===== src/rtl/activation_pkg.sv =====
// Shared definitions for the activation-function LUT loaders (tanh, sigmoid).
// Contents: fixed-point defaults and the loader FSM state type.
package activation_pkg;

  localparam int N_DEF = 32;  // fixed-point total width
  localparam int Q_DEF = 16;  // fractional bits

  // 1.0 in Q16.16
  localparam logic [N_DEF-1:0] ONE_Q16 = 32'(1) << Q_DEF;

  typedef enum logic [1:0] {
    LD_IDLE = 2'd0,
    LD_LOAD = 2'd1,
    LD_DONE = 2'd2
  } loader_state_e;

endpackage


===== src/rtl/lut_entry_check.sv =====
// Combinational validity check for one LUT entry.
// Ports:
//   data       - candidate entry (signed fixed point, Q fractional bits)
//   prev       - previously accepted entry
//   first_flag - data is the first entry of the table (no monotonic check)
//   range_bad  - entry is negative or greater than 1.0
//   mono_bad   - entry is below the previous entry (signed compare)
module lut_entry_check #(
  parameter int DW = 32,
  parameter int Q  = 16
) (
  input  logic [DW-1:0] data,
  input  logic [DW-1:0] prev,
  input  logic          first_flag,
  output logic          range_bad,
  output logic          mono_bad
);

  localparam logic [DW-1:0] ONE = DW'(1) << Q;

  // Sign is tested first, so the unsigned compare only sees non-negative values.
  assign range_bad = data[DW-1] | (data > ONE);
  assign mono_bad  = !first_flag && ($signed(data) < $signed(prev));

endmodule


===== src/rtl/tanh_lut_loader.sv =====
// Loads the tanh activation LUT from a valid/ready stream of Q16.16 entries.
// Entries are written sequentially to addresses 0..2^AW-1 with one cycle of
// registered latency; each entry is range- and monotonic-checked and summed.
// Ports:
//   clk, rst_n          - clock, asynchronous active-low reset
//   start / abort       - single-cycle control pulses
//   s_valid/s_data/s_ready - entry stream handshake
//   mem_we/mem_addr/mem_wdata - LUT RAM write port
//   busy, done          - LOAD / DONE state indicators
//   range_err, mono_err - sticky entry validation flags
//   checksum, count     - mod-2^DW sum and number of entries since start
module tanh_lut_loader
  import activation_pkg::*;
#(
  parameter int AW = 10,
  parameter int DW = 32,
  parameter int N  = N_DEF,
  parameter int Q  = Q_DEF
) (
  input  logic          clk,
  input  logic          rst_n,
  input  logic          start,
  input  logic          abort,
  input  logic          s_valid,
  input  logic [DW-1:0] s_data,
  output logic          s_ready,
  output logic          mem_we,
  output logic [AW-1:0] mem_addr,
  output logic [DW-1:0] mem_wdata,
  output logic          busy,
  output logic          done,
  output logic          range_err,
  output logic          mono_err,
  output logic [DW-1:0] checksum,
  output logic [AW:0]   count
);

  localparam logic [AW:0] LAST = {1'b0, {AW{1'b1}}};

  loader_state_e state_q, state_d;
  logic [AW:0]   count_q, count_d;
  logic [N-1:0]  sum_q, sum_d;       // N equals DW
  logic          rerr_q, rerr_d;
  logic          merr_q, merr_d;
  logic [DW-1:0] prev_q, prev_d;
  logic          we_q, we_d;
  logic [AW-1:0] addr_q, addr_d;
  logic [DW-1:0] wdata_q, wdata_d;

  logic accept;
  logic range_bad, mono_bad;

  lut_entry_check #(
    .DW (DW),
    .Q  (Q)
  ) u_check (
    .data       (s_data),
    .prev       (prev_q),
    .first_flag (count_q == '0),
    .range_bad  (range_bad),
    .mono_bad   (mono_bad)
  );

  assign s_ready = (state_q == LD_LOAD) && !abort;
  assign accept  = s_valid && s_ready;

  always_comb begin
    state_d = state_q;
    count_d = count_q;
    sum_d   = sum_q;
    rerr_d  = rerr_q;
    merr_d  = merr_q;
    prev_d  = prev_q;
    we_d    = accept;
    addr_d  = addr_q;
    wdata_d = wdata_q;

    if (accept) begin
      addr_d  = count_q[AW-1:0];
      wdata_d = s_data;
    end

    unique case (state_q)
      LD_IDLE, LD_DONE: begin
        if (start) begin
          state_d = LD_LOAD;
          count_d = '0;
          sum_d   = '0;
          rerr_d  = 1'b0;
          merr_d  = 1'b0;
        end
      end
      LD_LOAD: begin
        // accept is already gated by !abort, so abort simply exits
        if (abort) begin
          state_d = LD_IDLE;
        end else if (accept) begin
          count_d = count_q + 1'b1;
          sum_d   = sum_q + N'(s_data);
          rerr_d  = rerr_q | range_bad;
          merr_d  = merr_q | mono_bad;
          prev_d  = s_data;
          if (count_q == LAST) state_d = LD_DONE;
        end
      end
      default: state_d = LD_IDLE;
    endcase
  end

  always_ff @(posedge clk or negedge rst_n) begin
    if (!rst_n) begin
      state_q <= LD_IDLE;
      count_q <= '0;
      sum_q   <= '0;
      rerr_q  <= 1'b0;
      merr_q  <= 1'b0;
      prev_q  <= '0;
      we_q    <= 1'b0;
      addr_q  <= '0;
      wdata_q <= '0;
    end else begin
      state_q <= state_d;
      count_q <= count_d;
      sum_q   <= sum_d;
      rerr_q  <= rerr_d;
      merr_q  <= merr_d;
      prev_q  <= prev_d;
      we_q    <= we_d;
      addr_q  <= addr_d;
      wdata_q <= wdata_d;
    end
  end

  assign mem_we    = we_q;
  assign mem_addr  = addr_q;
  assign mem_wdata = wdata_q;
  assign busy      = (state_q == LD_LOAD);
  assign done      = (state_q == LD_DONE);
  assign range_err = rerr_q;
  assign mono_err  = merr_q;
  assign checksum  = sum_q;
  assign count     = count_q;

endmodule


===== config.mk =====
export PLATFORM = ihp-sg13g2
export DESIGN_NAME = tanh_lut_loader
export DESIGN_NICKNAME = d
export VERILOG_FILES = /design/src/rtl/activation_pkg.sv /design/src/rtl/lut_entry_check.sv /design/src/rtl/tanh_lut_loader.sv
export SDC_FILE = /design/constraint.sdc
export NUM_CORES = 1
export LEC_CHECK = 0
export BUFFER_PORTS_ARGS = -buffer_cell sg13g2_buf_4
export CAP_MARGIN = 30
export CORE_ASPECT_RATIO = 1.4
export CORE_MARGIN = 20
export CORE_UTILIZATION = 37
export CTS_CLUSTER_SIZE = 4
export DETAILED_ROUTE_END_ITERATION = 12
export GPL_ROUTABILITY_DRIVEN = 0
export PLACE_DENSITY_LB_ADDON = 0.15
export SYNTH_ARGS = -nofsm -noshare
export SYNTH_HDL_FRONTEND = slang
export SYNTH_SLANG_ARGS = --single-unit

===== constraint.sdc =====
create_clock -name clk -period 2 [get_ports clk]
set_clock_uncertainty 0.1 [all_clocks]
set_input_delay 0.2 -clock clk [delete_from_list [all_inputs] [get_ports clk]]
set_output_delay 0.2 -clock clk [all_outputs]
set_load 0.05 [all_outputs]

Word level (Yosys, flattened, before mapping)
Cells that the tools add are included.
Widths: inputs -> output; s select.
{"block": "totals", "ff_bits": 122, "inputBits": 37, "output_inout_bits": 91, "wordCells": 57}
{"block": "op_classes", "n_addsub": 2, "n_lt_le_gt_ge": 2, "eq_ne": 8, "muxes": 20, "bitwise": 4, "n_reduce_logical": 12}
{"op": "$mux 32", "count": 3}
{"op": "$pmux 32 s2", "count": 1}
{"op": "$mux 11", "count": 3}
{"op": "$add 32x32->32", "count": 1}
{"op": "$gt 32x17->1 const B", "count": 1}
{"op": "$lt 32x32->1", "count": 1}
{"op": "$pmux 11 s2", "count": 1}
{"op": "$add 11x1->11 const B", "count": 1}
{"op": "$eq 11x10->1 const B", "count": 1}
{"op": "$logic_not 11->1", "count": 1}
{"op": "$mux 2", "count": 4}
{"op": "$ne 3x2->1 const B", "count": 2}
{"op": "$reduce_and 3->1", "count": 2}
{"op": "$mux 1", "count": 5}
{"op": "$ne 2x2->1 const B", "count": 2}
{"op": "$pmux 1 s2", "count": 2}
{"op": "$pmux 2 s2", "count": 1}
{"op": "$reduce_and 4->1", "count": 1}
{"op": "$logic_and 1x1->1", "count": 3}
{"op": "$or 1x1->1", "count": 3}
{"op": "$eq 2x1->1 const B", "count": 1}
{"op": "$eq 2x2->1 const B", "count": 1}
{"op": "$logic_not 1->1", "count": 2}
{"op": "$logic_not 2->1", "count": 1}
{"op": "other kinds (4)", "count": 4}

Longest topological paths before layout
Gate-level depths: netlist (run 1).
{"block": "logic_depth", "depth_word": 7, "depth_mapped": 16, "depth_no_buf": 13}

Cells and area by module
Synthesis (run 1) repeated with hierarchy kept, for this count alone.
{"block": "hier_totals", "hier_cells": 765, "hier_area_um2": 11041.8}
{"module": "tanh_lut_loader", "instances": 1, "cells_each": 624, "area_each_um2": 9703.1, "seq_area_each_um2": 4409.0}
{"module": "lut_entry_check", "instances": 1, "cells_each": 141, "area_each_um2": 1338.8, "seq_area_each_um2": 0.0}

Worst setup path after synthesis (run 1)
OpenSTA, ideal clock, no wires.
{"block": "synth_path", "path_type": "register -> register", "start": "reg sum_q[4] (netlist: checksum[4])", "end": "reg sum_q[29] (netlist: checksum[29])", "setup_time_ns": 0.127, "arrival_ns": 1.974, "t_required_ns": 1.773, "path_slack_ns": -0.201, "stages_incl_launch_ff": 16, "n_path_buf": 2, "synth_period_minus_slack_ns": 2.201, "path_cell_list": "dfrbpq_1 buf_8 xor2_1 and3_1 a221oi_1 o21ai_1 nand2_2 a21oi_2 a221oi_1 or4_1 buf_4 nand2_2 a21o_2 xnor2_1 a21oi_1 o21ai_1"}
{"block": "synth_between", "elab_chain_len": 4}
{"element": "start, declared", "line": "tanh_lut_loader.sv:42", "source": "logic [N-1:0] sum_q, sum_d;"}
{"element": "start signal, assigned", "line": "tanh_lut_loader.sv:124", "source": "sum_q <= sum_d;"}
{"element": "$add 32x32->32", "line": "tanh_lut_loader.sv:99", "source": "sum_d = sum_q + N'(s_data);"}
{"element": "$mux 32", "line": "tanh_lut_loader.sv:97", "source": "end else if (accept) begin"}
{"element": "$mux 32", "line": "tanh_lut_loader.sv:95", "source": "if (abort) begin"}
{"element": "$pmux 32 s2", "line": "tanh_lut_loader.sv:83", "source": "unique case (state_q)"}
No other way between the ends. The select of a mux whose other input is x is not followed.
A chain may end at the register's enable or synchronous reset.

Worst setup path in the final report (run 1)
{"block": "layout_path", "start": "in s_data[22]", "end": "reg sum_q[31] (netlist: checksum[31])"}
{"block": "layout_between", "elab_chain_len": 4}
{"element": "start, declared", "line": "tanh_lut_loader.sv:25", "source": "input logic [DW-1:0] s_data,"}
{"element": "$add 32x32->32", "line": "tanh_lut_loader.sv:99"}
{"element": "$mux 32", "line": "tanh_lut_loader.sv:97"}
{"element": "$mux 32", "line": "tanh_lut_loader.sv:95"}
{"element": "$pmux 32 s2", "line": "tanh_lut_loader.sv:83"}
No other way between the ends. The select of a mux whose other input is x is not followed.

==> results of run 1 <==
## registers in the layout, indices dropped and copies added (netlist names)
signal,cells
mem_wdata,4
mem_we,1
mem_addr,10
count,11
checksum,32
mono_err,1
state_q,2
prev_q,28
range_err,1
## metrics by stage
stage          setup WS [ns]  TNS [ns]  hold slack (ns)  instances  instance area (um^2)
6_report             -0.0730    -0.129           0.0253       1026                 14500
5_1_grt               -0.226     -1.65           0.0124       1026                 14500
4_1_cts              -0.0308   -0.0856          0.00838       1020                 14400
3_5_place_dp          -0.184     -1.35            0.180        974                 13400
3_3_place_gp          -0.108    -0.589            0.179        974                 13400
2_1_floorplan        -0.0699   -0.0724            0.167        762                 11100
## cell families (layout without fill, tap and decap cells)
kind of cell              after synthesis  after routing
and+or+nand+nor                       276            276
AOI/OAI and AO/OA                     205            205
buffers and inverters                 118            382
DFF                                    90             90
xor gates and xnor gates               51             51
muxes                                  22             22
## final timing paths
path	slack (ns)	start	endpoint
worst max-delay path	-0.07	s_data[22]	checksum[31]
worst min-delay path	0.03	rst_n	checksum[7]
worst max register to register	-0.07	checksum[6]	checksum[31]
worst min register to register	0.19	mem_addr[9]	mem_addr[9]
max in group asynchronous	1.20	rst_n	range_err
min in group clk	0.03	s_data[20]	prev_q[20]
## metal layers
| layer | vias up | routed length [um] | GRT usage (%) |
|---|---|---|---|
| Metal5 | - | 13 | 0 |
| Metal1 | 3189 | - | - |
| Metal3 | 88 | 11600 | 12.2 |
| Metal2 | 2851 | 15100 | 20.8 |
| Metal4 | 2 | 557 | 0 |
## cell type report
cell class                 instances  share of cell area, %
multi-input combinational        554                   39.6
inverter                          49                   1.84
sequential                        90                   30.6
timing repair buffer             301                   22.1
clock buffer                      26                   5.61
clock inverter                     6                  0.225
## power groups by stage
stage               Sequential [mW]  Combinational (mW)  Clock [mW]
finish                         3.11                2.18        1.88
global route                   3.15                2.35        1.99
CTS                            3.11                2.17        1.91
detailed placement             3.14                2.12           0
global placement               3.12                2.10           0
floorplan                      3.58               0.868           0
## what timing repair did
item	4_1_cts	5_1_grt
hold buffers	4	1
resized for setup	7	13
pin swaps	12	25
setup buffers	10	5
setup endpoints to repair	10	20
endpoints found under the hold margin	4	1
## synthesized netlist by cell type, types with 19 or more instances
library cell and instances:
a21o_1 25, a21oi_1 55, buf_1 43, dfrbpq_1 90
inv_1 49, mux2_1 22, nand2_1 69, nand2b_1 19
nor2_1 56, nor3_1 20, nor4_1 19, o21ai_1 98
xnor2_1 30, xor2_1 21
## cells in the final DEF (no fill, tap or decap), types with 2 or more instances in the layout
cell type,count
xor2_1,21
mux2_1,22
nor4_1,14
nor2b_1,15
and4_1,4
nand3b_1,3
a21oi_1,51
nand2b_1,19
a21oi_2,5
nor3_2,2
or3_1,11
a22oi_1,10
or4_1,2
buf_2,22
nand2_1,67
nor2_1,52
a21o_1,25
buf_1,154
xnor2_1,30
inv_1,55
or2_1,12
dfrbpq_1,74
dlygate4sd3_1,5
nor2_2,4
dfrbpq_2,16
nand2_2,6
buf_8,2
a221oi_1,15
nor4_2,6
o21ai_1,98
nand3_1,15
nor3_1,19
buf_4,128
buf_16,16
nand4_1,10
and2_1,12
## worst max-delay path: cells and delay by family
kind | cells | cell delay (ns)
AO/OA/AOI/OAI | 9 | 0.82
buffers and inverters | 4 | 0.64
AND/OR/NAND/NOR | 4 | 0.47
==> metrics.txt, run 1 <==
outcome complete, but fails checks; violated checks fanout limit, setup timing; Required @ worst endpoint 2.08 ns; Worst Tran Pin Value 0.308 ns; RSZ-0062 raised after global routing yes; total area of sequential cells 4440 um^2; post-synthesis mux area share 3.60%; Pre-antenna DRT Iters 4; crit-path cells dlygate4sd3_1, buf_4, a21oi_1, o21ai_1, a21oi_1, a21oi_1, nor4_2, a21oi_2, a221oi_1, buf_1, buf_2, nor4_2, nor3_2, a21o_1, nand2_1, o21ai_1, o21ai_1; Max Cap Viol 0; sw frac 30.0%; Post-DRT Antenna Nets 0; sequential share of the synthesized area 39.7%; DIE AREA 45600 um^2; I/O Buffers 127; CP Capture Type flip-flop; post-DP HPWL 21800 um; Mapped Nets 799; R2R cell count 16; CTS tree built; core area 29200 um^2; Peak VDD IR 25.1 mV; Yosys top cell by area dfrbpq_1; clock latency on the worst-skew pair 0.30 ns; LEAKAGE 1010 nW; Die W 186 um; Max-slew headroom 87.7%; simple-gate share of the synthesized area 22.0%; type of the most critical hold path input pin to async pin; Iter 0 DRT Violations 257; first-pass GRT wire length 42300 um; top post-synthesis cells by area dfrbpq_1 (40%), o21ai_1 (8.0%), nand2_1 (4.5%), a21oi_1 (4.5%), xnor2_1 (3.9%); Mean Syn Cell Area 14.6 um^2; fin util 49.7%; Hold Fails Final Rpt 0; pins over their fanout limit 1; Synth Warn # 1; final net count 1050; GRT Util Overall 8.05%; die height 245 um; Final WS setup -0.0730 ns; row count 53; final worst path period share 104%; CP arrival 2.15 ns; routed vias 6130; synthesized-area fraction occupied by xor and xnor cells 6.67%; vias per cell 5.97; Mapped Area 11100 um^2; drt total wl 27300 um; Internal 5.01 mW; CTS root buf buf_8; distinct cell type count after synthesis 35; drc violations 0; largest family of logic cells by synthesized area simple AND/OR/NAND/NOR gates; CP Launch Type input pin; CP max stage delay 0.36 ns; synthesized netlist cell count 762; clk sink count 90; Clk pwr share 26.2%; # diodes 0; NetSw 2.15 mW; synthesized flop and latch total 90; gr ovfl total 0; Tapcells 0; fmax 482 MHz; Synth top area share 39.7%; Initial Util 38.0%; final max-slew violation count 0; ys flop type dfrbpq_1; power share of the combinational group 30.4%; share of cells above drive strength 1 20.5%; WL/cell 26.6 um; Reg clk slew, reported paths 0.03 ns; CTS H-tree lvls 4; multi-input logic area 5760 um^2; initial antenna violation count 0; post-layout min period 2.07 ns; Max FO, Critical Path 6; fill count 1770; post-synthesis compound-gate area fraction 18.6%; slowest stage cell, crit path dlygate4sd3_1; Num CTS Buffers 17; largest net degree at the start of global routing 17; synthesis-to-finish area growth 30.9%; maximum clock path buffer count 2; # setup viols final 3; total power of the final layout 7.17 mW; Power per Cell Area 493 nW/um^2; critical path type input pin to flip-flop; part of the power in registers 43.4%; vias in the first global route 6240; I/O pin count 128
(Power assumes the default switching activity.)
==> run 2, diff against run 1 <==
GPL_TIMING_DRIVEN = 0   (was default)
TNS_END_PERCENT = 20   (was default)
==> metrics.txt, run 2 (synthesis gave the netlist of run 1 again) <==
I/O Buffers 101; Setup crit start checksum[7]; Initial Util 38.0%; Final WS setup -0.141 ns; commonest non-fill, non-tap cells in the layout buf_1 (121), buf_4 (120), o21ai_1 (98); Worst R2R Start checksum[7]; Hold Fails Final Rpt 0; pins over their fanout limit 1; CP arrival 2.21 ns; core area 29200 um^2; reg2reg end checksum[29]; Max-slew headroom 83.2%; CTS root buf buf_8; Power per Cell Area 497 nW/um^2; critical path type flip-flop to flip-flop; # diodes 0; placed cell areas 12900 um^2; family with the most delay on the worst path compound AO/OA/AOI/OAI gates; vias in the first global route 6165; gr ovfl total 0; die height 245 um; max FFs per register 32; drc violations 0; Fin Hold WS 0.0173 ns; crit-path cells nand2_2, a221oi_1, nand2_1, o21ai_1, nand2_2, a21oi_2, a221oi_1, or4_1, buf_8, nand2_2, a21o_2, xnor2_1, a21oi_1, o21ai_1; Peak VDD IR 14.4 mV; setup TNS -0.961 ns; sum of buffers and inverters on the critical path 1; total power of the final layout 7.25 mW; CTS H-tree lvls 4; Tapcells 0; CTS tree built; GRT Util Overall 9.12%; design area 14600 um^2; RSZ-0062 raised after global routing yes; violated checks fanout limit, setup timing; Post-DRT Antenna Nets 0; initial antenna violation count 0; Num CTS Buffers 17; Worst Tran Pin Value 0.422 ns; synthesis-to-finish area growth 31.4%; final max-slew violation count 0; CP Capture Type flip-flop; largest net degree at the start of global routing 17; drt total wl 31500 um; final worst path period share 107%; Pre-antenna DRT Iters 4; Inst Count DP 911; share of cells above drive strength 1 22.2%; R2R cell count 14; # setup viols final 12; post-DP HPWL 24200 um; CP max stage delay 0.25 ns; Max Cap Viol 0; clk sink count 90; critical path depth in cells 14; most common cell after layout, fill and taps aside buf_1; final net count 1019; row count 53; WL/cell 31.7 um; worst setup path endpoint checksum[29]; type of the most critical hold path input pin to flip-flop; fmax 467 MHz; outcome complete, but fails checks; Iter 0 DRT Violations 397; Max FO, Critical Path 4; CP Launch Type flip-flop; first-pass GRT wire length 46000 um; I/O pin count 128; clock latency on the worst-skew pair 0.30 ns; Required @ worst endpoint 2.07 ns; maximum clock path buffer count 2; vias per cell 6.34; Die W 186 um; Reg clk slew, reported paths 0.03 ns; routed vias 6309; slowest stage cell, crit path a221oi_1; pre-CTS WS -0.531 ns; R2R setup slack -0.14 ns; fin util 49.9%; cell mode on critical path nand2_2; Non-Filler Instances 995; LEAKAGE 1010 nW; DIE AREA 45600 um^2; post-layout min period 2.14 ns
[run 2: cell types whose count changed in the layout (fill, tap and decap cells not counted), sizes merged]
cell and delta:
buf -31
[run 2: routing by layer]
metal | wire [um] | vias to the layer above | GRT usage (%)
Metal1 | - | 3139 | -
Metal2 | 16600 | 2941 | 22.9
Metal3 | 13400 | 229 | 13.7
Metal4 | 1560 | 0 | 0.742
Metal5 | 0 | - | 0
[run 2: report_power, final]
part           internal, mW  switching [mW]  total [mW]
Sequential             2.88           0.216        3.10
Clock                  1.26           0.636        1.89
Combinational         0.904            1.35        2.26
Total                  5.04            2.21        7.25
[run 2: worst min path at each step]
stage	from	to	slack, ns	depth (start not counted)
2_1_floorplan	state_q[1]	state_q[1]	0.17	2
3_3_place_gp	state_q[1]	state_q[1]	0.18	2
3_5_place_dp	mem_addr[9]	mem_addr[9]	0.18	2
4_1_cts	s_data[7]	prev_q[7]	0.0009	2
5_1_grt	s_data[1]	mem_wdata[1]	0.009	3
6_report	s_data[1]	mem_wdata[1]	0.02	3
[run 2: timing repair]
action / in CTS / in global routing
hold endpoints to repair: 4 / 1
setup buffers: 32 / 19
pin swaps: 20 / 33
gates resized for setup: 40 / 38
setup endpoints to repair: 62 / 53
hold buffers: 4 / 1
[run 2: area by class of cell]
class                      count  area, um^2
buffer                        66         757
clock buffer                  26         815
clock inverter                 6        32.7
fill                        1744       14600
inverter                      49         267
multi-input combinational    554        5810
sequential                    90        4440
timing repair buffer         204        2470
[run 2: tightest hold or removal path, stage by stage]
cell and delay [ns]:
buf_8 0.06, inv_1 0.05, o21ai_1 0.07
